This run uses the IHP SG13G2 PDK with a modified .lib file. The gates' delay, capacitance and power values were changed, so the results differ from those of the original IHP SG13G2. The other PDK files (.lef, .gds, wire RC) are unchanged.

$ cat config.mk
export PLATFORM = ihp-sg13g2
export DESIGN_NAME = dla_hld_lsu_read_decoalescer_flat
export DESIGN_NICKNAME = d
export VERILOG_FILES = /design/src/rtl/dla_hld_lsu_read_decoalescer_pkg.sv /design/src/rtl/dla_hld_lsu_read_decoalescer_if.sv /design/src/rtl/dla_hld_lsu_decoalescer_meta_fifo.sv /design/src/rtl/dla_hld_lsu_read_decoalescer.sv /design/src/flat_wrapper.sv
export SDC_FILE = /design/constraint.sdc
export NUM_CORES = 1
export LEC_CHECK = 0
export BUFFER_PORTS_ARGS = -buffer_cell sg13g2_buf_2
export CORE_UTILIZATION = 51
export DETAILED_ROUTE_END_ITERATION = 7
export LIB_FILES = /design/modified/sg13g2_stdcell_typ_1p20V_25C.lib
export PLACE_DENSITY = 0.84
export SYNTH_ARGS = -nofsm -noshare
export SYNTH_HDL_FRONTEND = slang
export SYNTH_SLANG_ARGS = --single-unit
$ cat constraint.sdc
create_clock -name clock -period 9.61 [get_ports clock]
set_input_delay 1.4415 -clock clock [delete_from_list [all_inputs] [get_ports clock]]
set_output_delay 1.4415 -clock clock [all_outputs]
set_load 0.02 [all_outputs]
$ cat src/rtl/dla_hld_lsu_read_decoalescer_pkg.sv
// Shared LSU read-path definitions: lane geometry helpers and the coalescer-to-decoalescer
// metadata record.
package dla_hld_lsu_read_decoalescer_pkg;

  localparam int LSU_DATA_WIDTH     = 32;
  localparam int LSU_MEM_DATA_WIDTH = 512;
  localparam int LSU_META_DEPTH     = 8;

  function automatic int dla_lsu_wpm(input int dw, input int mdw);
    return mdw / dw;
  endfunction

  // A single-lane memory word still carries a 1-bit offset so the field never vanishes.
  function automatic int dla_lsu_offset_w(input int dw, input int mdw);
    return (mdw / dw > 1) ? $clog2(mdw / dw) : 1;
  endfunction

  localparam int LSU_WPM      = dla_lsu_wpm(LSU_DATA_WIDTH, LSU_MEM_DATA_WIDTH);
  localparam int LSU_OFFSET_W = dla_lsu_offset_w(LSU_DATA_WIDTH, LSU_MEM_DATA_WIDTH);

  typedef struct packed {
    logic [LSU_OFFSET_W-1:0] offset;
    logic                    last;
  } dla_lsu_decoal_meta_t;

endpackage

$ cat src/rtl/dla_hld_lsu_read_decoalescer_if.sv
// Handshake bundle of the read decoalescer: metadata in, memory words in, kernel words out.
// Signal names carry the decoalescer's own direction prefix.
interface dla_hld_lsu_read_decoalescer_if
  import dla_hld_lsu_read_decoalescer_pkg::*;
#(
  parameter int DATA_WIDTH     = LSU_DATA_WIDTH,
  parameter int MEM_DATA_WIDTH = LSU_MEM_DATA_WIDTH
) ();

  localparam int OFF_W = dla_lsu_offset_w(DATA_WIDTH, MEM_DATA_WIDTH);

  logic                      i_meta_valid;
  logic [OFF_W-1:0]          i_meta_offset;
  logic                      i_meta_last;
  logic                      o_meta_ready;
  logic                      i_mem_valid;
  logic [MEM_DATA_WIDTH-1:0] i_mem_data;
  logic                      o_mem_ready;
  logic                      o_valid;
  logic [DATA_WIDTH-1:0]     o_data;
  logic                      i_ready;
  logic                      o_idle;

  modport slave (
    input  i_meta_valid, i_meta_offset, i_meta_last, i_mem_valid, i_mem_data, i_ready,
    output o_meta_ready, o_mem_ready, o_valid, o_data, o_idle
  );

  modport master (
    output i_meta_valid, i_meta_offset, i_meta_last, i_mem_valid, i_mem_data, i_ready,
    input  o_meta_ready, o_mem_ready, o_valid, o_data, o_idle
  );

endinterface

$ cat src/rtl/dla_hld_lsu_decoalescer_meta_fifo.sv
// Register-based metadata FIFO with registered full/empty; an entry is readable at the head
// one clock after it is pushed.
module dla_hld_lsu_decoalescer_meta_fifo
  import dla_hld_lsu_read_decoalescer_pkg::*;
#(
  parameter int DEPTH = LSU_META_DEPTH
) (
  input  logic                 clock,
  input  logic                 reset,
  input  logic                 i_push,
  input  dla_lsu_decoal_meta_t i_wdata,
  output logic                 o_full,
  input  logic                 i_pop,
  output dla_lsu_decoal_meta_t o_rdata,
  output logic                 o_empty
);

  localparam int PTR_W = $clog2(DEPTH);
  localparam int CNT_W = PTR_W + 1;

  dla_lsu_decoal_meta_t r_mem [DEPTH];
  logic [PTR_W-1:0]     r_wr_ptr;
  logic [PTR_W-1:0]     r_rd_ptr;
  logic [CNT_W-1:0]     r_count;
  logic [CNT_W-1:0]     w_count_d;
  logic                 r_full;
  logic                 r_empty;
  logic                 w_push;
  logic                 w_pop;

  // Gating on the registered flags means a pop at full frees the slot only next cycle.
  assign w_push = i_push & ~r_full;
  assign w_pop  = i_pop & ~r_empty;

  always_comb begin
    w_count_d = r_count;
    if (w_push && !w_pop) begin
      w_count_d = r_count + CNT_W'(1);
    end else if (w_pop && !w_push) begin
      w_count_d = r_count - CNT_W'(1);
    end
  end

  always_ff @(posedge clock or posedge reset) begin
    if (reset) begin
      r_wr_ptr <= '0;
      r_rd_ptr <= '0;
      r_count  <= '0;
      r_full   <= 1'b0;
      r_empty  <= 1'b1;
    end else begin
      if (w_push) r_wr_ptr <= r_wr_ptr + PTR_W'(1);
      if (w_pop)  r_rd_ptr <= r_rd_ptr + PTR_W'(1);
      r_count <= w_count_d;
      r_full  <= (w_count_d == CNT_W'(DEPTH));
      r_empty <= (w_count_d == '0);
    end
  end

  always_ff @(posedge clock) begin
    if (w_push) r_mem[r_wr_ptr] <= i_wdata;
  end

  assign o_rdata = r_mem[r_rd_ptr];
  assign o_full  = r_full;
  assign o_empty = r_empty;

endmodule

$ cat src/rtl/dla_hld_lsu_read_decoalescer.sv
// LSU read decoalescer: holds one memory word and emits one kernel word per queued metadata
// entry, releasing the word on the entry marked last.
module dla_hld_lsu_read_decoalescer
  import dla_hld_lsu_read_decoalescer_pkg::*;
#(
  parameter int DATA_WIDTH     = LSU_DATA_WIDTH,
  parameter int MEM_DATA_WIDTH = LSU_MEM_DATA_WIDTH,
  parameter int META_DEPTH     = LSU_META_DEPTH
) (
  input logic                           clock,
  input logic                           reset,
  dla_hld_lsu_read_decoalescer_if.slave bus
);

  localparam int WPM = dla_lsu_wpm(DATA_WIDTH, MEM_DATA_WIDTH);

  dla_lsu_decoal_meta_t            w_push_entry;
  dla_lsu_decoal_meta_t            w_head;
  logic                            w_meta_full;
  logic                            w_meta_empty;
  logic                            r_hold_valid;
  logic                            w_hold_valid_d;
  logic [MEM_DATA_WIDTH-1:0]       r_hold_data;
  logic [WPM-1:0][DATA_WIDTH-1:0]  w_lanes;
  logic                            r_valid;
  logic                            w_valid_d;
  logic [DATA_WIDTH-1:0]           r_data;
  logic [DATA_WIDTH-1:0]           w_data_d;
  logic                            w_adv;
  logic                            w_release;
  logic                            w_mem_ready;
  logic                            w_mem_load;

  assign w_push_entry.offset = bus.i_meta_offset;
  assign w_push_entry.last   = bus.i_meta_last;

  dla_hld_lsu_decoalescer_meta_fifo #(
    .DEPTH (META_DEPTH)
  ) u_meta_fifo (
    .clock   (clock),
    .reset   (reset),
    .i_push  (bus.i_meta_valid),
    .i_wdata (w_push_entry),
    .o_full  (w_meta_full),
    .i_pop   (w_adv),
    .o_rdata (w_head),
    .o_empty (w_meta_empty)
  );

  assign w_lanes = r_hold_data;

  always_comb begin
    w_adv          = r_hold_valid & ~w_meta_empty & (~r_valid | bus.i_ready);
    w_release      = w_adv & w_head.last;
    // Releasing and reloading in one clock keeps back-to-back memory words bubble-free.
    w_mem_ready    = ~r_hold_valid | w_release;
    w_mem_load     = bus.i_mem_valid & w_mem_ready;

    w_hold_valid_d = r_hold_valid;
    if (w_mem_load) begin
      w_hold_valid_d = 1'b1;
    end else if (w_release) begin
      w_hold_valid_d = 1'b0;
    end

    w_valid_d = r_valid;
    w_data_d  = r_data;
    if (w_adv) begin
      w_valid_d = 1'b1;
      w_data_d  = w_lanes[w_head.offset];
    end else if (bus.i_ready) begin
      w_valid_d = 1'b0;
    end
  end

  always_ff @(posedge clock or posedge reset) begin
    if (reset) begin
      r_hold_valid <= 1'b0;
      r_hold_data  <= '0;
      r_valid      <= 1'b0;
      r_data       <= '0;
    end else begin
      r_hold_valid <= w_hold_valid_d;
      if (w_mem_load) r_hold_data <= bus.i_mem_data;
      r_valid      <= w_valid_d;
      r_data       <= w_data_d;
    end
  end

  assign bus.o_meta_ready = ~w_meta_full;
  assign bus.o_mem_ready  = w_mem_ready;
  assign bus.o_valid      = r_valid;
  assign bus.o_data       = r_data;
  assign bus.o_idle       = w_meta_empty & ~r_hold_valid & ~r_valid;

endmodule
$ cat src/flat_wrapper.sv
// flat-port wrapper written by rule: the top's interface ports become plain ports
module dla_hld_lsu_read_decoalescer_flat import dla_hld_lsu_read_decoalescer_pkg::*;
#(
  parameter int DATA_WIDTH     = LSU_DATA_WIDTH,
  parameter int MEM_DATA_WIDTH = LSU_MEM_DATA_WIDTH,
  parameter int META_DEPTH     = LSU_META_DEPTH
)
  (clock, reset, bus_i_meta_valid, bus_i_meta_offset, bus_i_meta_last, bus_i_mem_valid, bus_i_mem_data, bus_i_ready, bus_o_meta_ready, bus_o_mem_ready, bus_o_valid, bus_o_data, bus_o_idle);
  dla_hld_lsu_read_decoalescer_if #(.DATA_WIDTH(DATA_WIDTH), .MEM_DATA_WIDTH(MEM_DATA_WIDTH)) bus_i ();
  input logic clock;
  input logic reset;
  input wire logic [$bits(bus_i.i_meta_valid)-1:0] bus_i_meta_valid;
  input wire logic [$bits(bus_i.i_meta_offset)-1:0] bus_i_meta_offset;
  input wire logic [$bits(bus_i.i_meta_last)-1:0] bus_i_meta_last;
  input wire logic [$bits(bus_i.i_mem_valid)-1:0] bus_i_mem_valid;
  input wire logic [$bits(bus_i.i_mem_data)-1:0] bus_i_mem_data;
  input wire logic [$bits(bus_i.i_ready)-1:0] bus_i_ready;
  output wire logic [$bits(bus_i.o_meta_ready)-1:0] bus_o_meta_ready;
  output wire logic [$bits(bus_i.o_mem_ready)-1:0] bus_o_mem_ready;
  output wire logic [$bits(bus_i.o_valid)-1:0] bus_o_valid;
  output wire logic [$bits(bus_i.o_data)-1:0] bus_o_data;
  output wire logic [$bits(bus_i.o_idle)-1:0] bus_o_idle;
  assign bus_i.i_meta_valid = bus_i_meta_valid;
  assign bus_i.i_meta_offset = bus_i_meta_offset;
  assign bus_i.i_meta_last = bus_i_meta_last;
  assign bus_i.i_mem_valid = bus_i_mem_valid;
  assign bus_i.i_mem_data = bus_i_mem_data;
  assign bus_i.i_ready = bus_i_ready;
  assign bus_o_meta_ready = bus_i.o_meta_ready;
  assign bus_o_mem_ready = bus_i.o_mem_ready;
  assign bus_o_valid = bus_i.o_valid;
  assign bus_o_data = bus_i.o_data;
  assign bus_o_idle = bus_i.o_idle;
  dla_hld_lsu_read_decoalescer #(.DATA_WIDTH(DATA_WIDTH), .MEM_DATA_WIDTH(MEM_DATA_WIDTH), .META_DEPTH(META_DEPTH)) u_core (.clock(clock), .reset(reset), .bus(bus_i));
endmodule
$ cat ihp-sg13g2_excerpts/config.mk
# From ihp-sg13g2/config.mk (excerpt)
# A value set with ?= is a default, which the design's own settings replace.
export DONT_USE_CELLS += \
sg13g2_lgcp_1 \
sg13g2_sighold \
sg13g2_slgcp_1 \
sg13g2_dfrbp_2
export IO_PLACER_V ?= Metal2
export IO_PLACER_H ?= Metal3
export MIN_ROUTING_LAYER    ?= Metal2
export MAX_ROUTING_LAYER    ?= Metal5
$ cat ihp-sg13g2_excerpts/tech.lef
# From ihp-sg13g2/lef/sg13g2_tech.lef (excerpt)
LAYER Metal1
  TYPE ROUTING ;
  DIRECTION HORIZONTAL ;
  PITCH 0.42 ;
  WIDTH 0.16 ;
END Metal1
LAYER Metal2
  TYPE ROUTING ;
  DIRECTION VERTICAL ;
  PITCH 0.48 ;
  WIDTH 0.20 ;
END Metal2
LAYER Metal3
  TYPE ROUTING ;
  DIRECTION HORIZONTAL ;
  PITCH 0.42 ;
  WIDTH 0.20 ;
END Metal3
LAYER Metal4
  TYPE ROUTING ;
  DIRECTION VERTICAL ;
  PITCH 0.48 ;
  WIDTH 0.20 ;
END Metal4
LAYER Metal5
  TYPE ROUTING ;
  DIRECTION HORIZONTAL ;
  PITCH 0.42 ;
  WIDTH 0.20 ;
END Metal5
# From ihp-sg13g2/lef/sg13g2_stdcell.lef (excerpt)
SITE CoreSite
  CLASS CORE ;
  SIZE 0.48 BY 3.78 ;
END CoreSite
$ cat ihp-sg13g2_excerpts/setRC.tcl
# From ihp-sg13g2/setRC.tcl (excerpt)
# Resistance in kohm and capacitance in pF, per um of wire. Final timing uses extracted values instead.
set_layer_rc -layer Metal2 -resistance 2.53519E-03 -capacitance 1.69121E-04
set_layer_rc -layer Metal3 -resistance 1.54329E-03 -capacitance 1.82832E-04
set_layer_rc -layer Metal4 -resistance 6.31424E-04 -capacitance 1.66454E-04
set_layer_rc -layer Metal5 -resistance 6.84051E-04 -capacitance 8.57431E-05
set_wire_rc -signal -resistance 2.07259E-03 -capacitance 1.73072E-04
set_wire_rc -clock -resistance 2.48603E-03 -capacitance 1.44812E-04
$ cat ihp-sg13g2_excerpts/modified/cells.lib
/* modified .lib (not the original values) */
/* Excerpt of the modified library that the flow read. It holds, for a selection of cell families,
   the type with the most instances after synthesis of the first run. Some cells of the worst setup
   path after synthesis of the first run are included. Delay tables are given for some arcs of that
   path, cut to the rows and columns near its slews and loads. The other tables are samples, cut to
   their first index points. Everything else is left out. */
/* /design/modified/sg13g2_stdcell_typ_1p20V_25C.lib (modified) */
library (sg13g2_stdcell_typ_1p20V_25C) {
  delay_model : table_lookup;
  capacitive_load_unit (1,pf);
  leakage_power_unit : "1pW";
  time_unit : "1ns";
  voltage_unit : "1V";
  nom_voltage : 1.2;
  power_lut_template (POWER_7x7ds1) {
    variable_1 : input_transition_time;
    variable_2 : total_output_net_capacitance;
  }
  lu_table_template (TIMING_DELAY_7x7ds1) {
    variable_1 : input_net_transition;
    variable_2 : total_output_net_capacitance;
  }
  power_lut_template (passive_POWER_7x1ds1) {
    variable_1 : input_transition_time;
  }
  cell (sg13g2_a22oi_1) {
    area : 10.8486;
    cell_leakage_power : 177.747;
    pin (Y) {
      direction : "output";
      function : "!((A1*A2)+(B1*B2))";
      timing () {
        related_pin : "A1";
        timing_sense : negative_unate;
        timing_type : combinational;
        cell_rise (TIMING_DELAY_7x7ds1) {
          index_1 ("0.0186, 0.0966");
          index_2 ("0.001, 0.0234");
          values ( \
            "0.052453, 0.179983", \
            "0.0795672, 0.21229" \
          );
        }
      }
    }
    pin (A1) {
      direction : "input";
      capacitance : 0.00316568;
      rise_capacitance : 0.00314218;
      fall_capacitance : 0.00318918;
    }
    pin (A2) {
      direction : "input";
      capacitance : 0.0031576;
      rise_capacitance : 0.00321;
      fall_capacitance : 0.00310522;
    }
    pin (B1) {
      direction : "input";
      capacitance : 0.00309863;
      rise_capacitance : 0.00323855;
      fall_capacitance : 0.00295871;
    }
    pin (B2) {
      direction : "input";
      capacitance : 0.0030757;
      rise_capacitance : 0.00314037;
      fall_capacitance : 0.00301104;
    }
  }
  cell (sg13g2_and2_1) {
    area : 9.072;
    cell_leakage_power : 187.15;
    pin (X) {
      direction : "output";
      function : "(A*B)";
      timing () {
        related_pin : "A";
        timing_sense : positive_unate;
        timing_type : combinational;
        cell_rise (TIMING_DELAY_7x7ds1) {
          index_1 ("0.0186, 0.0966, 0.174");
          index_2 ("0.001, 0.0234");
          values ( \
            "0.0397785, 0.0810492", \
            "0.0590923, 0.100947", \
            "0.0717666, 0.114117" \
          );
        }
      }
    }
    pin (A) {
      direction : "input";
      capacitance : 0.00272054;
      rise_capacitance : 0.00272248;
      fall_capacitance : 0.00271859;
    }
    pin (B) {
      direction : "input";
      capacitance : 0.00271365;
      rise_capacitance : 0.00277077;
      fall_capacitance : 0.00265653;
    }
  }
  cell (sg13g2_buf_1) {
    area : 7.2576;
    pin (X) {
      direction : "output";
      function : "A";
      timing () {
        related_pin : "A";
        timing_sense : positive_unate;
        timing_type : combinational;
        cell_fall (TIMING_DELAY_7x7ds1) {
          index_1 ("0.0186, 0.0966");
          index_2 ("0.0234, 0.039, 0.0648");
          values ( \
            "0.072287, 0.0956586, 0.134113", \
            "0.0952311, 0.118647, 0.157132" \
          );
        }
      }
    }
    pin (A) {
      direction : "input";
      capacitance : 0.00224076;
      rise_capacitance : 0.0022698;
      fall_capacitance : 0.00221171;
    }
  }
  cell (sg13g2_buf_16) {
    area : 45.36;
    cell_leakage_power : 1523.93;
    pin (X) {
      direction : "output";
      function : "A";
      internal_power () {
        related_pin : "A";
        rise_power (POWER_7x7ds1) {
          index_1 ("0.0186, 0.0966, 0.174");
          index_2 ("0.001, 0.3744, 0.624");
          values ( \
            "0.144298, 0.160579, 0.161665", \
            "0.142029, 0.153329, 0.15708", \
            "0.14434, 0.150853, 0.151975" \
          );
        }
      }
    }
    pin (A) {
      direction : "input";
      capacitance : 0.0168794;
      rise_capacitance : 0.0171624;
      fall_capacitance : 0.0165964;
    }
  }
  cell (sg13g2_dfrbpq_1) {
    area : 48.9888;
    cell_leakage_power : 372.677;
    pin (Q) {
      direction : "output";
      function : "IQ";
      timing () {
        related_pin : "CLK";
        timing_sense : non_unate;
        timing_type : rising_edge;
        cell_rise (TIMING_DELAY_7x7ds1) {
          index_1 ("0.0186, 0.0966, 0.174");
          index_2 ("0.001, 0.0234");
          values ( \
            "0.0937872, 0.132934", \
            "0.11633, 0.155821", \
            "0.131731, 0.17115" \
          );
        }
      }
    }
    pin (CLK) {
      direction : "input";
      capacitance : 0.00318513;
      rise_capacitance : 0.00341475;
      fall_capacitance : 0.00291724;
      internal_power () {
        rise_power (passive_POWER_7x1ds1) {
          index_1 ("0.0186, 0.0966, 0.174");
          values ( \
            "0.0180063, 0.0173766, 0.0174196" \
          );
        }
      }
    }
    pin (D) {
      direction : "input";
      capacitance : 0.00163256;
      rise_capacitance : 0.00162096;
      fall_capacitance : 0.00164418;
    }
    pin (RESET_B) {
      direction : "input";
      capacitance : 0.00584966;
      rise_capacitance : 0.00586108;
      fall_capacitance : 0.00584014;
    }
    ff (IQ,IQN) {
      clear : "RESET_B'";
      clocked_on : "CLK";
      next_state : "D";
    }
  }
  cell (sg13g2_inv_1) {
    area : 5.4432;
    cell_leakage_power : 50.4026;
    pin (Y) {
      direction : "output";
      function : "!(A)";
      timing () {
        related_pin : "A";
        timing_sense : negative_unate;
        timing_type : combinational;
        cell_rise (TIMING_DELAY_7x7ds1) {
          index_1 ("0.0186, 0.0966, 0.174");
          index_2 ("0.001, 0.0234, 0.039");
          values ( \
            "0.0180969, 0.0747093, 0.112761", \
            "0.0350534, 0.112094, 0.151661", \
            "0.0435242, 0.141706, 0.185889" \
          );
        }
      }
    }
    pin (A) {
      direction : "input";
      capacitance : 0.00309685;
      rise_capacitance : 0.00315274;
      fall_capacitance : 0.00304097;
    }
  }
  cell (sg13g2_mux2_1) {
    area : 18.144;
    cell_leakage_power : 174.901;
    pin (X) {
      direction : "output";
      function : "(!S*A0)+(S*A1)";
      timing () {
        related_pin : "A0";
        timing_sense : positive_unate;
        timing_type : combinational;
        cell_rise (TIMING_DELAY_7x7ds1) {
          index_1 ("0.0186, 0.0966");
          index_2 ("0.001, 0.0234, 0.039");
          values ( \
            "0.0614324, 0.116346, 0.150862", \
            "0.0890472, 0.144219, 0.178811" \
          );
        }
      }
      internal_power () {
        related_pin : "S";
        rise_power (POWER_7x7ds1) {
          index_1 ("0.0186, 0.0966");
          index_2 ("0.001, 0.0234, 0.039");
          values ( \
            "0.0126167, 0.0131457, 0.013184", \
            "0.0124897, 0.012992, 0.0130731" \
          );
        }
      }
    }
    pin (A0) {
      direction : "input";
      capacitance : 0.00350349;
      rise_capacitance : 0.00355699;
      fall_capacitance : 0.00344998;
    }
    pin (A1) {
      direction : "input";
      capacitance : 0.00363461;
      rise_capacitance : 0.00368789;
      fall_capacitance : 0.00358132;
    }
    pin (S) {
      direction : "input";
      capacitance : 0.00636339;
      rise_capacitance : 0.0064217;
      fall_capacitance : 0.00630508;
    }
  }
  cell (sg13g2_nand2_1) {
    area : 7.2576;
    cell_leakage_power : 76.3709;
    pin (Y) {
      direction : "output";
      function : "!(A*B)";
    }
    pin (A) {
      direction : "input";
      capacitance : 0.00346312;
      rise_capacitance : 0.00351317;
      fall_capacitance : 0.00341306;
    }
    pin (B) {
      direction : "input";
      capacitance : 0.00357374;
      rise_capacitance : 0.00371524;
      fall_capacitance : 0.00343224;
    }
  }
  cell (sg13g2_nand2b_1) {
    area : 9.072;
    pin (Y) {
      direction : "output";
      function : "!(!A_N*B)";
      timing () {
        related_pin : "A_N";
        timing_sense : positive_unate;
        timing_type : combinational;
        cell_rise (TIMING_DELAY_7x7ds1) {
          index_1 ("0.0186, 0.0966");
          index_2 ("0.001, 0.0234");
          values ( \
            "0.0296912, 0.0670109", \
            "0.0487014, 0.0863464" \
          );
        }
      }
      timing () {
        related_pin : "B";
        timing_sense : negative_unate;
        timing_type : combinational;
        cell_fall (TIMING_DELAY_7x7ds1) {
          index_1 ("0.0186, 0.0966, 0.174");
          index_2 ("0.001, 0.0234, 0.039");
          values ( \
            "0.0215776, 0.0755284, 0.111983", \
            "0.0348664, 0.0957406, 0.132723", \
            "0.0429928, 0.113334, 0.152159" \
          );
        }
      }
    }
    pin (A_N) {
      direction : "input";
      capacitance : 0.00269062;
      rise_capacitance : 0.00272652;
      fall_capacitance : 0.00265471;
    }
    pin (B) {
      direction : "input";
      capacitance : 0.00363044;
      rise_capacitance : 0.00377245;
      fall_capacitance : 0.00348845;
    }
  }
  cell (sg13g2_nor3_1) {
    area : 9.072;
    cell_leakage_power : 117.904;
    pin (Y) {
      direction : "output";
      function : "!(A+B+C)";
      timing () {
        related_pin : "A";
        timing_sense : negative_unate;
        timing_type : combinational;
        cell_rise (TIMING_DELAY_7x7ds1) {
          index_1 ("0.0186, 0.0966");
          index_2 ("0.001, 0.0234");
          values ( \
            "0.0429893, 0.154337", \
            "0.0573104, 0.169671" \
          );
        }
      }
    }
    pin (A) {
      direction : "input";
      capacitance : 0.00361318;
      rise_capacitance : 0.00356416;
      fall_capacitance : 0.00366218;
    }
    pin (B) {
      direction : "input";
      capacitance : 0.00362671;
      rise_capacitance : 0.00361518;
      fall_capacitance : 0.00363826;
    }
    pin (C) {
      direction : "input";
      capacitance : 0.00347851;
      rise_capacitance : 0.00357142;
      fall_capacitance : 0.00338561;
    }
  }
  cell (sg13g2_o21ai_1) {
    area : 9.072;
    cell_leakage_power : 134.238;
    pin (Y) {
      direction : "output";
      function : "!((A1+A2)*B1)";
      timing () {
        related_pin : "A1";
        timing_sense : negative_unate;
        timing_type : combinational;
        cell_rise (TIMING_DELAY_7x7ds1) {
          index_1 ("0.0186, 0.0966, 0.174");
          index_2 ("0.001, 0.0234, 0.039, 0.0648");
          values ( \
            "0.0414417, 0.138649, 0.20521, 0.314971", \
            "0.0591159, 0.15874, 0.225477, 0.335393", \
            "0.0706081, 0.175934, 0.242915, 0.352962" \
          );
        }
      }
    }
    pin (A1) {
      direction : "input";
      capacitance : 0.00428187;
      rise_capacitance : 0.00439951;
      fall_capacitance : 0.00416423;
    }
    pin (A2) {
      direction : "input";
      capacitance : 0.00424256;
      rise_capacitance : 0.00447998;
      fall_capacitance : 0.00400515;
    }
    pin (B1) {
      direction : "input";
      capacitance : 0.00407623;
      rise_capacitance : 0.00419052;
      fall_capacitance : 0.00396194;
    }
  }
  cell (sg13g2_or2_1) {
    area : 9.072;
    cell_leakage_power : 88.4691;
    pin (X) {
      direction : "output";
      function : "(A+B)";
      timing () {
        related_pin : "A";
        timing_sense : positive_unate;
        timing_type : combinational;
        cell_rise (TIMING_DELAY_7x7ds1) {
          index_1 ("0.0186, 0.0966, 0.174");
          index_2 ("0.001, 0.0234");
          values ( \
            "0.0428387, 0.0929792", \
            "0.0710831, 0.121621", \
            "0.0892977, 0.140497" \
          );
        }
      }
    }
    pin (A) {
      direction : "input";
      capacitance : 0.00348094;
      rise_capacitance : 0.00346761;
      fall_capacitance : 0.00349425;
    }
    pin (B) {
      direction : "input";
      capacitance : 0.00323894;
      rise_capacitance : 0.00331203;
      fall_capacitance : 0.00316583;
    }
  }
  cell (sg13g2_tiehi) {
    area : 7.2576;
    cell_leakage_power : 62.7114;
    pin (L_HI) {
      direction : "output";
      function : "1";
    }
  }
  cell (sg13g2_xnor2_1) {
    area : 14.5152;
    cell_leakage_power : 218.139;
    pin (Y) {
      direction : "output";
      function : "!(A^B)";
      timing () {
        related_pin : "A";
        timing_sense : non_unate;
        timing_type : combinational;
        cell_rise (TIMING_DELAY_7x7ds1) {
          index_1 ("0.0186, 0.0966");
          index_2 ("0.001, 0.0234");
          values ( \
            "0.0315497, 0.108121", \
            "0.0475239, 0.126778" \
          );
        }
      }
    }
    pin (A) {
      direction : "input";
      capacitance : 0.00607153;
      rise_capacitance : 0.00610738;
      fall_capacitance : 0.00603569;
    }
    pin (B) {
      direction : "input";
      capacitance : 0.00549537;
      rise_capacitance : 0.00551838;
      fall_capacitance : 0.00547237;
    }
  }
}
The following results are with the modified .lib, not the original.
Cells and area after synthesis of the first run, for the excerpt's cell types --
Instances and area:
- dfrbpq_1 | number 598, area 29295.3 um^2
- mux2_1 | number 592, area 10741.2 um^2
- nand2_1 | number 159, area 1154.0 um^2
- buf_16 | number 40, area 1814.4 um^2
- nand2b_1 | number 34, area 308.4 um^2
- or2_1 | number 27, area 244.9 um^2
- buf_1 | number 17, area 123.4 um^2
- xnor2_1 | number 8, area 116.1 um^2
- nor3_1 | number 8, area 72.6 um^2
- a22oi_1 | number 5, area 54.2 um^2
- inv_1 | number 5, area 27.2 um^2
- and2_1 | number 4, area 36.3 um^2
- o21ai_1 | number 1, area 9.1 um^2
- tiehi | number 1, area 7.3 um^2
- types not in the excerpt (17) | number 328, area 6724.2 um^2
- all cells | number 1827, area 50728.6 um^2

Cell delays on the worst setup path before layout of the first run --
Ideal clock, no wire load.
Start of the path: kind input to output, input arrival 1.4415 ns
Arcs:
- nand2b_1 | timing arc A_N -> Y, transitions rise -> rise, slew at the input 0.0000 ns, fanout 2, load 0.0073 pF, arc delay 0.0356 ns, output arrival 1.4771 ns
- nand2b_1 | timing arc B -> Y, transitions rise -> fall, slew at the input 0.0286 ns, fanout 1, load 0.0022 pF, arc delay 0.0262 ns, output arrival 1.5034 ns
- buf_1 | timing arc A -> X, transitions fall -> fall, slew at the input 0.0167 ns, fanout 8, load 0.0263 pF, arc delay 0.0761 ns, output arrival 1.5794 ns
- o21ai_1 | timing arc A1 -> Y, transitions fall -> rise, slew at the input 0.0593 ns, fanout 3, load 0.0275 pF, arc delay 0.1666 ns, output arrival 1.7460 ns
At the end point: data arrival time 1.7460 ns, required time 8.1685 ns, setup slack 6.4225 ns

The following results are with the modified .lib, not the original.
==> qor.txt, run 1 <==
WL/cell -> 43.5 um
Via count -> 17,900
Share of cells above drive strength 1 -> 25.1%
CTS H-tree depth -> 4
Clk slew on worst S/H paths -> 0.02 ns
CP max stage delay -> 0.18 ns
Die area -> 123,000 um^2
CP max FO -> 8
Grt Metal3 use -> 20.3%
Max Cap Viol -> 0
Mapped Area -> 50,700 um^2
Initial core utilization -> 51.3%
Tap Count -> 0
Non-filler cells, final -> 2,638
Slew headroom -> 82.9%
Clk sink count -> 598
Worst Setup Start Kind -> primary input
Number of antenna violations at the first check in global routing -> 0
CP arrival -> 3.37 ns
Distinct cells, synth -> 31
Max Root-Sink Buffers -> 3
Total wire length -> 115 mm
Max Fclk -> 309 MHz
GR peak layer -> Metal2
Storage element area -> 29,300 um^2
Final count of negative-setup-slack endpoints -> 0
# fillers -> 4,450
Metal4 Use GR -> 0.333%
Cts repair resizes -> 0
Kind of end point of the critical path -> flip-flop
Drt initial violations -> 1,057
Die H -> 350 um
PortBufs -> 557
Total track usage -> 11.9%
Clock Skew -> 0.0323 ns
Status -> complete, but fails checks
Io pins -> 558
Fin crit period -> 3.24 ns
Util after Layout -> 59.9%
Synthesized flop and latch total -> 598
Global-route wire length before repair -> 164 mm
Initial DRT Pass Iterations -> 5
CTS buffer count -> 92
Pins over their fanout limit -> 1
CP Cell Sequence -> buf_2 > nand2b_1 > nand2b_1 > o21ai_1 > nand2_1 > buf_1 > buf_1 > buf_1 > buf_1 > buf_1 > buf_1 > buf_1 > buf_1 > buf_1 > mux2_1
Min-Delay Path Class -> flip-flop to flip-flop
GR Util Metal2 -> 27.3%
Nets@finish -> 3,156
Placed cells -> 2,540
Failing checks -> max-fanout violations
Routed Antenna Nets -> 0
CP max stage cell -> buf_1
YS warnings -> 1
Vias/cell -> 6.78
Dpl hpwl -> 93.1 mm
Multi-input logic area -> 18,300 um^2
Hold buffers post-CTS -> 0
# diodes -> 0
Setup Fix Bufs, Post-CTS -> 0
Final period util -> 33.7%
GRT overflow -> 0
Worst EP required -> 9.74 ns
Die Wd -> 350 um
CTS tree -> done
Syn Inst Count -> 1,827
Sequential fraction of the synthesis area -> 57.7%
Clock root buffer -> buf_16
Most common cell on crit path -> buf_1
Clock insertion delay at the later pin of the skew report -> 0.23 ns
Number of global-route vias before repair -> 19,700
Worst slew pin tran -> 0.429 ns
Slew Limit Fails -> 0
Core box area -> 98,800 um^2
Most used DFF post-synth -> dfrbpq_1
RSZ-0062 raised after global routing -> false
Final hold vios -> 0
Cell class contributing the biggest share of worst-path delay -> buffers and inverters
Mean Syn Cell Area -> 27.8 um^2
FP Rows -> 83
Critical path class -> primary input to flip-flop
Worst Path Buf+Inv -> 10
GPL Wtd Cong -> 0.610
Worst Hold Slack -> 0.175 ns
Maximum number of pins on one net before global-route repair -> 17
# DRC -> 0
Post-route setup TNS -> 0 ns
Area growth, synth to finish -> 16.6%
==> through the flow <==
step           worst slack [ns]  area, um^2
6_report                   6.37       59200
5_1_grt                    6.34       59200
4_1_cts                    6.40       59200
2_1_floorplan              3.59       51000
3_3_place_gp               6.24       54800
3_5_place_dp               6.20       54800
==> cell type report <==
cell class	instances	area share [%]
Sequential cell	598	49.5
Tie cell	40	0.491
Inverter	7	0.0736
Timing Repair Buffer	808	11.6
Multi-Input combinational cell	1087	30.9
Clock buffer	97	7.44
Clock inverter	1	0.0123
==> registers in the layout (all words and copies together) (netlist names) <==
| signal | cells |
|---|---|
| u_core.u_meta_fifo.r_wr_ptr | 3 |
| u_core.r_hold_data | 512 |
| u_core.bus.o_valid | 1 |
| u_core.bus.o_data | 32 |
| u_core.r_hold_valid | 1 |
| u_core.u_meta_fifo.r_mem | 40 |
| u_core.u_meta_fifo.o_empty | 1 |
| u_core.u_meta_fifo.r_count | 4 |
| u_core.u_meta_fifo.r_rd_ptr | 3 |
| u_core.u_meta_fifo.o_full | 1 |
==> cell usage in the layout (no fill, tap or decap) <==
| master | n |
|---|---|
| inv_2 | 4 |
| nand2_1 | 159 |
| nand3b_1 | 1 |
| mux2_1 | 592 |
| buf_2 | 557 |
| or4_1 | 1 |
| xnor2_1 | 8 |
| buf_16 | 97 |
| nor2b_1 | 3 |
| tiehi | 40 |
| xor2_1 | 3 |
| o21ai_1 | 1 |
| nor2_1 | 4 |
| and2_1 | 4 |
| a21oi_1 | 2 |
| or3_1 | 1 |
| nor3_1 | 8 |
| nand3_1 | 89 |
| a22oi_1 | 5 |
| a21oi_2 | 2 |
| mux4_1 | 108 |
| nor4_2 | 2 |
| inv_1 | 4 |
| or2_1 | 27 |
| dfrbpq_1 | 598 |
| nand2b_1 | 34 |
| buf_1 | 251 |
| nand4_1 | 32 |
| and4_1 | 1 |
==> worst reg2reg max path: cells and delay by family, from the launching register on <==
family	cells	stage delay (ns)
buffers and inverters	5	1.26
AND/OR/NAND/NOR	2	0.10
multiplexers	4	0.80
flip-flops	1	0.23
==> per-layer routing <==
layer	up-vias	routed length [um]
Metal4	8	2600
Metal3	336	54400
Metal2	8725	57600
Metal1	8817	-
Metal5	-	268
==> kinds of logic (layout without fill, tap and decap cells) <==
kind of cell	Yosys count	after routing	share of synthesized area, %
multiplexers	700	700	29.3
AO/OA/AOI/OAI	10	10	0.218
other	1	40	0.0143
flip-flops	598	598	57.7
XOR/XNOR	11	11	0.315
AND/OR/NAND/NOR	366	366	6.16
buffers and inverters	141	913	6.26
==> Yosys cell counts (17+ instances only) <==
master / n / area [um^2]
or2_1: 27 / 245
mux2_1: 592 / 10700
dfrbpq_1: 598 / 29300
nand2_1: 159 / 1150
nand3_1: 89 / 807
nand2b_1: 34 / 308
buf_4: 27 / 392
buf_2: 26 / 236
mux4_1: 108 / 4120
buf_1: 17 / 123
buf_8: 24 / 566
nand4_1: 32 / 348
buf_16: 40 / 1810
==> worst paths after layout <==
kind	slack, ns	end	depth (start not counted)	from
max	6.37	u_core.r_hold_data[501]	15	bus_i_ready
min	0.18	u_core.bus.o_data[1]	2	u_core.bus.o_data[1]
max reg2reg	7.11	u_core.bus.o_data[11]	11	u_core.u_meta_fifo.r_rd_ptr[0]
min reg2reg	0.18	u_core.bus.o_data[1]	2	u_core.bus.o_data[1]
max in group asynchronous	6.83	u_core.r_hold_data[224]	11	reset
min in group asynchronous	1.54	u_core.r_hold_data[437]	3	reset
Power of run 1 is not shown: default switching activity piles up to over one toggle a cycle in this logic, so the estimate is an artifact.
==> run 2: changes to the inputs <==
--- a/config.mk
+++ b/config.mk
@@ -5,8 +5,9 @@
 export SDC_FILE = /design/constraint.sdc
 export NUM_CORES = 1
 export LEC_CHECK = 0
+export ABC_AREA = 1
 export BUFFER_PORTS_ARGS = -buffer_cell sg13g2_buf_2
-export CORE_UTILIZATION = 51
+export CORE_UTILIZATION = 52
 export DETAILED_ROUTE_END_ITERATION = 7
 export LIB_FILES = /design/modified/sg13g2_stdcell_typ_1p20V_25C.lib
 export PLACE_DENSITY = 0.84
==> constraint.sdc (replaced) <==
create_clock -name clock -period 2.9 [get_ports clock]
set_input_delay 0.435 -clock clock [delete_from_list [all_inputs] [get_ports clock]]
set_output_delay 0.435 -clock clock [all_outputs]
set_load 0.02 [all_outputs]
The following results are with the modified .lib, not the original.
==> run 2 against run 1 <==
  * The run still ends with max-fanout violations unresolved
  * Wire length grew 33%
  * Hold slack lost 0.0052 ns
  * Clock skew shrank 0.0077 ns
  * Critical path depth grew 4
  * Via count grew 53%
  * Synthesized cell count grew 87%
  * Worst setup slack lost 5.3 ns
  * Area after synthesis grew 15%
  * Global-route usage grew 2.3 points
  * First-iteration DRC count grew 88%
  * Critical path type is now flip-flop to flip-flop
  * Critical endpoint is now u_core.bus.o_data[0]
  * Highest routed layer unchanged
==> qor.txt, run 2 <==
Yosys top cell by area -> dfrbpq_1
Clk slew on worst S/H paths -> 0.02 ns (about the same)
YS warnings -> 1 (unchanged)
Worst Setup Start Kind -> flip-flop
Share of cells above drive strength 1 -> 21.1% (-4.0 points)
Worst slew pin tran -> 0.264 ns (-0.165 ns)
Worst reg2reg setup slack -> 1.05 ns (-6.06 ns)
R2R Path Start -> u_core.u_meta_fifo.r_rd_ptr[0]
Die Wd -> 369 um (+5.4%)
Global-route wire length before repair -> 217 mm (+32%)
Most used DFF post-synth -> dfrbpq_1
CP max stage cell -> buf_1
Kind of end point of the critical path -> flip-flop
PortBufs -> 557 (unchanged)
Commonest non-fill, non-tap cell in the layout -> nand3_1
Dpl hpwl -> 126 mm (+35%)
Mapped Area -> 58,100 um^2 (+15%)
Post-route setup TNS -> 0 ns (unchanged)
Worst EP required -> 3.04 ns (-6.70 ns)
CTS buffer count -> 92 (unchanged)
Failing checks -> max-fanout violations
Biggest register -> u_core.r_hold_data
CTS tree -> done
Distinct cells, synth -> 28 (-9.7%)
Max Root-Sink Buffers -> 3 (unchanged)
Core box area -> 111,000 um^2 (+12%)
Pins over their fanout limit -> 1 (unchanged)
Vias/cell -> 6.34 (-6.5%)
# fillers -> 5,615 (+26%)
Max Cap Viol -> 0 (unchanged)
Cts repair resizes -> 0 (unchanged)
# diodes -> 0 (unchanged)
Slew headroom -> 89.5% (+6.6 points)
Area growth, synth to finish -> 13.0%
CTS H-tree depth -> 4 (unchanged)
Min-Delay Path Class -> flip-flop to flip-flop
Number of antenna violations at the first check in global routing -> 1 (+1)
Synth top cells by count -> nand3_1 (680), dfrbpq_1 (598), nor2_1 (382)
Largest cells by area after synthesis -> dfrbpq_1 (50%), nand3_1 (11%), a21oi_2 (5.5%)
Hold buffers post-CTS -> 0 (unchanged)
Util after Layout -> 59.1% (-0.75 points)
WL/cell -> 35.5 um (-18%)
# DRC -> 0 (unchanged)
Hold depth -> 1 (-1)
Drt initial violations -> 1,984 (+88%)
Critical path class -> flip-flop to flip-flop
Io pins -> 558 (unchanged)
Final period util -> 63.8%
Slew Limit Fails -> 0 (unchanged)
R2r worst-path depth -> 19 (+8)
CP max FO -> 8 (unchanged)
Hold_sp -> u_core.u_meta_fifo.r_wr_ptr[0]
Hold Crit Endpoint -> u_core.u_meta_fifo.r_wr_ptr[0]
Most frequent cells in the layout -> nand3_1 (680), dfrbpq_1 (598), buf_2 (563)
Clock root buffer -> buf_16
Mean Syn Cell Area -> 17.0 um^2 (-39%)
Clock insertion delay at the later pin of the skew report -> 0.22 ns (about the same)
Final count of negative-setup-slack endpoints -> 0 (unchanged)
GRT overflow -> 0 (unchanged)
Die area -> 136,000 um^2 (+11%)
Initial DRT Pass Iterations -> 5 (unchanged)
Most common cell on crit path -> buf_1
Max Fclk -> 541 MHz
Clk sink count -> 598 (unchanged)
Synthesized flop and latch total -> 598 (unchanged)
Fin crit period -> 1.85 ns
Number of global-route vias before repair -> 27,200 (+38%)
CP Cell Sequence -> inv_8 > buf_1 > buf_1 > nand2b_1 > nand3_1 > nand2_2 > nand2_2 > buf_1 > buf_1 > buf_1 > buf_1 > buf_1 > buf_1 > nand3_1 > nand3_1 > nand3_1 > nand2_1 > nand2_1 > nand2_1
CP arrival -> 1.99 ns (-1.38 ns)
Status -> complete, but fails checks
R2R Path End -> u_core.bus.o_data[0]
Nets@finish -> 4,820 (+53%)
CP max stage delay -> 0.18 ns (about the same)
GPL Wtd Cong -> 0.621 (+1.7%)
Setup Fix Bufs, Post-CTS -> 0 (unchanged)
Syn Inst Count -> 3,411 (+87%)
Routed Antenna Nets -> 0 (unchanged)
Clock Skew -> 0.0246 ns (-0.00771 ns)
Sequential fraction of the synthesis area -> 50.4% (-7.4 points)
Count leader, synth -> nand3_1
Initial core utilization -> 52.3% (+0.97 points)
RSZ-0062 raised after global routing -> false
Final hold vios -> 0 (unchanged)
Tap Count -> 0 (unchanged)
Via count -> 27,300 (+53%)
CP Launch Point -> u_core.u_meta_fifo.r_rd_ptr[0]
Die H -> 369 um (+5.4%)
Max reg flops -> 512 (unchanged)
Maximum number of pins on one net before global-route repair -> 17 (unchanged)
Total wire length -> 153 mm (+33%)
Post-synth top area share -> 50.4% (-7.4 points)
Total track usage -> 14.2% (+2.3 points)
FP Rows -> 88 (+6.0%)
-- run 2: changes by cell type in the layout (fill, tap and decap cells not counted), moves of 85 or more --
cell / before / now
mux4_1: 108 / 0
mux2_1: 592 / 158
nand3_1: 89 / 680
nor2_1: 4 / 382
nand2b_1: 34 / 119
a21oi_2: 2 / 221
buf_1: 251 / 445
inv_1: 4 / 372
nand2_1: 159 / 360
a21oi_1: 2 / 145
-- run 2: kinds of logic after synthesis --
group           after synthesis  synth area share [%]
buf+inv                     639                  13.1
other cells                   1                0.0125
mux                         158                  4.93
xor+xnor                      7                 0.175
compound gates              403                  8.36
simple gates               1605                  23.0
flops                       598                  50.4
-- run 2: critical path, delay by kind of cell, from the launching register on --
family | cells | cell delay [ns]
buffers and inverters | 9 | 1.13
and+or+nand+nor | 10 | 0.46
DFF | 1 | 0.17
-- run 2: worst max-delay path by stage --
stage          slack (ns)                   end  depth (start not counted)
2_1_floorplan        0.09  u_core.bus.o_data[0]                          1
3_3_place_gp         1.16  u_core.bus.o_data[9]                         19
3_5_place_dp         1.10  u_core.bus.o_data[0]                         19
4_1_cts              1.09  u_core.bus.o_data[4]                         19
5_1_grt              0.91  u_core.bus.o_data[3]                         19
6_report             1.05  u_core.bus.o_data[0]                         19
-- run 2: cell type report --
class                   instances  area (um^2)  area share [%]
flip-flops and latches        598        29300            44.6
tie cells                      40          290           0.442
clock buffers                  97         4400            6.69
repair buffers               1011         8380            12.8
multi-input cells            2173        21200            32.3
inverters                     382         2150            3.27
clock inverters                 1         7.26          0.0110
-- run 2: metrics by stage --
step | cells | cell area (um^2) | hold WS [ns] | setup WS (ns)
CTS | 4302 | 65700 | 0.168 | 1.09
detailed placement | 4204 | 61300 | 0.164 | 1.10
global route | 4302 | 65700 | 0.173 | 0.906
finish | 4302 | 65700 | 0.170 | 1.05
floorplan | 3450 | 58400 | 0.157 | 0.0899
global placement | 4204 | 61300 | 0.163 | 1.16
-- run 2: metal layers --
metal	wire (um)	up-vias	GRT usage, %
Metal4	8980	36	0.939
Metal3	68600	1150	22.8
Metal5	760	-	0.162
Metal2	74400	12700	33.9
Metal1	-	13400	-
Power of run 2 is left out for the same reason.
==> run 3: changes to the inputs <==
--- a/config.mk
+++ b/config.mk
@@ -7,10 +7,10 @@
 export LEC_CHECK = 0
 export ABC_AREA = 1
 export BUFFER_PORTS_ARGS = -buffer_cell sg13g2_buf_2
-export CORE_UTILIZATION = 52
+export CORE_UTILIZATION = 57
 export DETAILED_ROUTE_END_ITERATION = 7
 export LIB_FILES = /design/modified/sg13g2_stdcell_typ_1p20V_25C.lib
-export PLACE_DENSITY = 0.84
+export PLACE_DENSITY = 0.87
 export SYNTH_ARGS = -nofsm -noshare
 export SYNTH_HDL_FRONTEND = slang
 export SYNTH_SLANG_ARGS = --single-unit
==> constraint.sdc (replaced) <==
create_clock -name clock -period 1.9 [get_ports clock]
set_input_delay 0.285 -clock clock [delete_from_list [all_inputs] [get_ports clock]]
set_output_delay 0.285 -clock clock [all_outputs]
set_load 0.02 [all_outputs]
The following results are with the modified .lib, not the original.
==> run 3 against run 2 <==
  * The flow still finishes with violations (max-fanout violations)
  * Hold slack worse by 0.0021 ns
  * Sequential share of layout area is 0.13 points lower
  * Final cell count is 0.42% higher
  * Clock skew is 0.012 ns lower
  * Highest routed layer unchanged
  * Critical endpoint is now u_core.r_hold_data[92]
  * Non-clock buffer count is 18 higher
==> qor.txt, run 3 (synthesized netlist as in run 2, its figures left out) <==
Slew headroom -> 89.6% (+0.13 points)
CP arrival -> 1.70 ns (-0.29 ns)
Placed cells -> 4,222 (+0.43%)
Clk sink count -> 598 (unchanged)
Clock insertion delay at the later pin of the skew report -> 0.22 ns (about the same)
# DRC -> 0 (unchanged)
Setup Fix Bufs, Post-CTS -> 0 (unchanged)
# diodes -> 0 (unchanged)
Cts repair resizes -> 0 (unchanged)
Area growth, synth to finish -> 13.4%
Hold depth -> 2 (+1)
Biggest register -> u_core.r_hold_data
CTS H-tree depth -> 4 (unchanged)
Global-route wire length before repair -> 223 mm (+2.7%)
R2R Path Start -> u_core.u_meta_fifo.r_rd_ptr[0]
Status -> complete, but fails checks
Final hold vios -> 0 (unchanged)
Critical path class -> flip-flop to flip-flop
Vias/cell -> 6.35 (+0.15%)
Commonest non-fill, non-tap cell in the layout -> nand3_1
Max reg flops -> 512 (unchanged)
Total track usage -> 15.9% (+1.7 points)
RSZ-0062 raised after global routing -> false
Hold_sp -> u_core.bus.o_data[13]
Dpl hpwl -> 128 mm (+1.7%)
CP max FO -> 8 (unchanged)
Final period util -> 82.1% (+18 points)
Maximum number of pins on one net before global-route repair -> 17 (unchanged)
Total wire length -> 157 mm (+2.6%)
Max Cap Viol -> 0 (unchanged)
Number of global-route vias before repair -> 28,000 (+2.9%)
Most frequent cells in the layout -> nand3_1 (680), dfrbpq_1 (598), buf_2 (579)
Die H -> 354 um (-4.1%)
Clock root buffer -> buf_16
Tap Count -> 0 (unchanged)
Nets@finish -> 4,838 (+0.37%)
Fin crit period -> 1.56 ns (-0.289 ns)
WL/cell -> 36.3 um (+2.2%)
Die Wd -> 354 um (-4.1%)
R2r worst-path depth -> 12 (-7)
CTS tree -> done
GRT overflow -> 0 (unchanged)
PortBufs -> 557 (unchanged)
Die area -> 126,000 um^2 (-8.0%)
Hold buffers post-CTS -> 0 (unchanged)
Failing checks -> max-fanout violations
Worst slew pin tran -> 0.261 ns (-0.00334 ns)
Clock Skew -> 0.0127 ns (-0.0119 ns)
Slew Limit Fails -> 0 (unchanged)
Core box area -> 101,000 um^2 (-8.9%)
Number of antenna violations at the first check in global routing -> 0 (-1)
FP Rows -> 84 (-4.5%)
Via count -> 27,400 (+0.57%)
Hold Crit Endpoint -> u_core.bus.o_data[13]
Clk slew on worst S/H paths -> 0.02 ns (about the same)
Kind of end point of the critical path -> flip-flop
Initial DRT Pass Iterations -> 5 (unchanged)
Pins over their fanout limit -> 1 (unchanged)
Worst Setup Start Kind -> flip-flop
Min-Delay Path Class -> flip-flop to flip-flop
Worst reg2reg setup slack -> 0.34 ns (-0.71 ns)
CTS buffer count -> 92 (unchanged)
Drt initial violations -> 2,233 (+13%)
Initial core utilization -> 57.4% (+5.1 points)
Max Root-Sink Buffers -> 3 (unchanged)
Share of cells above drive strength 1 -> 21.4% (+0.38 points)
Io pins -> 558 (unchanged)
Final count of negative-setup-slack endpoints -> 0 (unchanged)
Post-route setup TNS -> 0 ns (unchanged)
Worst EP required -> 2.04 ns (-1.00 ns)
Routed Antenna Nets -> 0 (unchanged)
Worst Hold Slack -> 0.168 ns (-0.00210 ns)
Non-filler cells, final -> 4,320 (+0.42%)
Max Fclk -> 641 MHz (+19%)
R2R Path End -> u_core.r_hold_data[92]
GPL Wtd Cong -> 0.664 (+7.1%)
## run 3: cell types whose count changed in the layout (fill, tap and decap cells not counted), sizes merged
cell / previous run / this run
buf: 1108 / 1126
## run 3: per-layer routing
layer	up-vias	routed length (um)	global-route usage (%)
Metal2	12700	65800	32.8
Metal1	13400	-	-
Metal4	80	9630	1.49
Metal3	1268	78600	28.6
Metal5	-	2630	0.874
## run 3: area by class of cell
class,count,area (um^2)
Fill cell,4656,35300
Sequential cell,598,29300
Multi-Input combinational cell,2173,21200
Timing Repair Buffer,1029,8570
Clock buffer,97,4400
Inverter,382,2160
Tie cell,40,290
Clock inverter,1,7.26
## run 3: worst max-delay path by stage
stage                                         to  slack [ns]  depth (start not counted)                           start
after floorplan             u_core.bus.o_data[0]        0.35                          1                           reset
after global placement    u_core.r_hold_data[91]        0.42                         12  u_core.u_meta_fifo.r_rd_ptr[0]
after detailed placement    u_core.bus.o_data[6]        0.39                         16  u_core.u_meta_fifo.r_rd_ptr[0]
after CTS                   u_core.bus.o_data[6]        0.36                         16  u_core.u_meta_fifo.r_rd_ptr[1]
after global routing        u_core.bus.o_data[1]        0.23                         17  u_core.u_meta_fifo.r_rd_ptr[1]
final                     u_core.r_hold_data[92]        0.34                         12  u_core.u_meta_fifo.r_rd_ptr[0]
## run 3: stage by stage
stage | area, um^2 | util, % | worst slack, ns
3_5_place_dp | 61500 | 60.8 | 0.391
6_report | 65900 | 65.1 | 0.340
5_1_grt | 65900 | 65.1 | 0.231
3_3_place_gp | 61500 | 60.8 | 0.422
2_1_floorplan | 58400 | - | 0.347
4_1_cts | 65900 | 65.1 | 0.364
## run 3: worst max-delay path, cell delays in order, from the launching register on
cell,delay [ns]
dfrbpq_1,0.21
buf_1,0.16
nand2b_1,0.05
nand3_1,0.03
nand4_1,0.11
nand3_1,0.05
nand2_2,0.05
nand2_2,0.11
buf_4,0.13
buf_2,0.12
buf_1,0.15
buf_1,0.15
mux2_1,0.15
Power of run 3 is left out for the same reason.
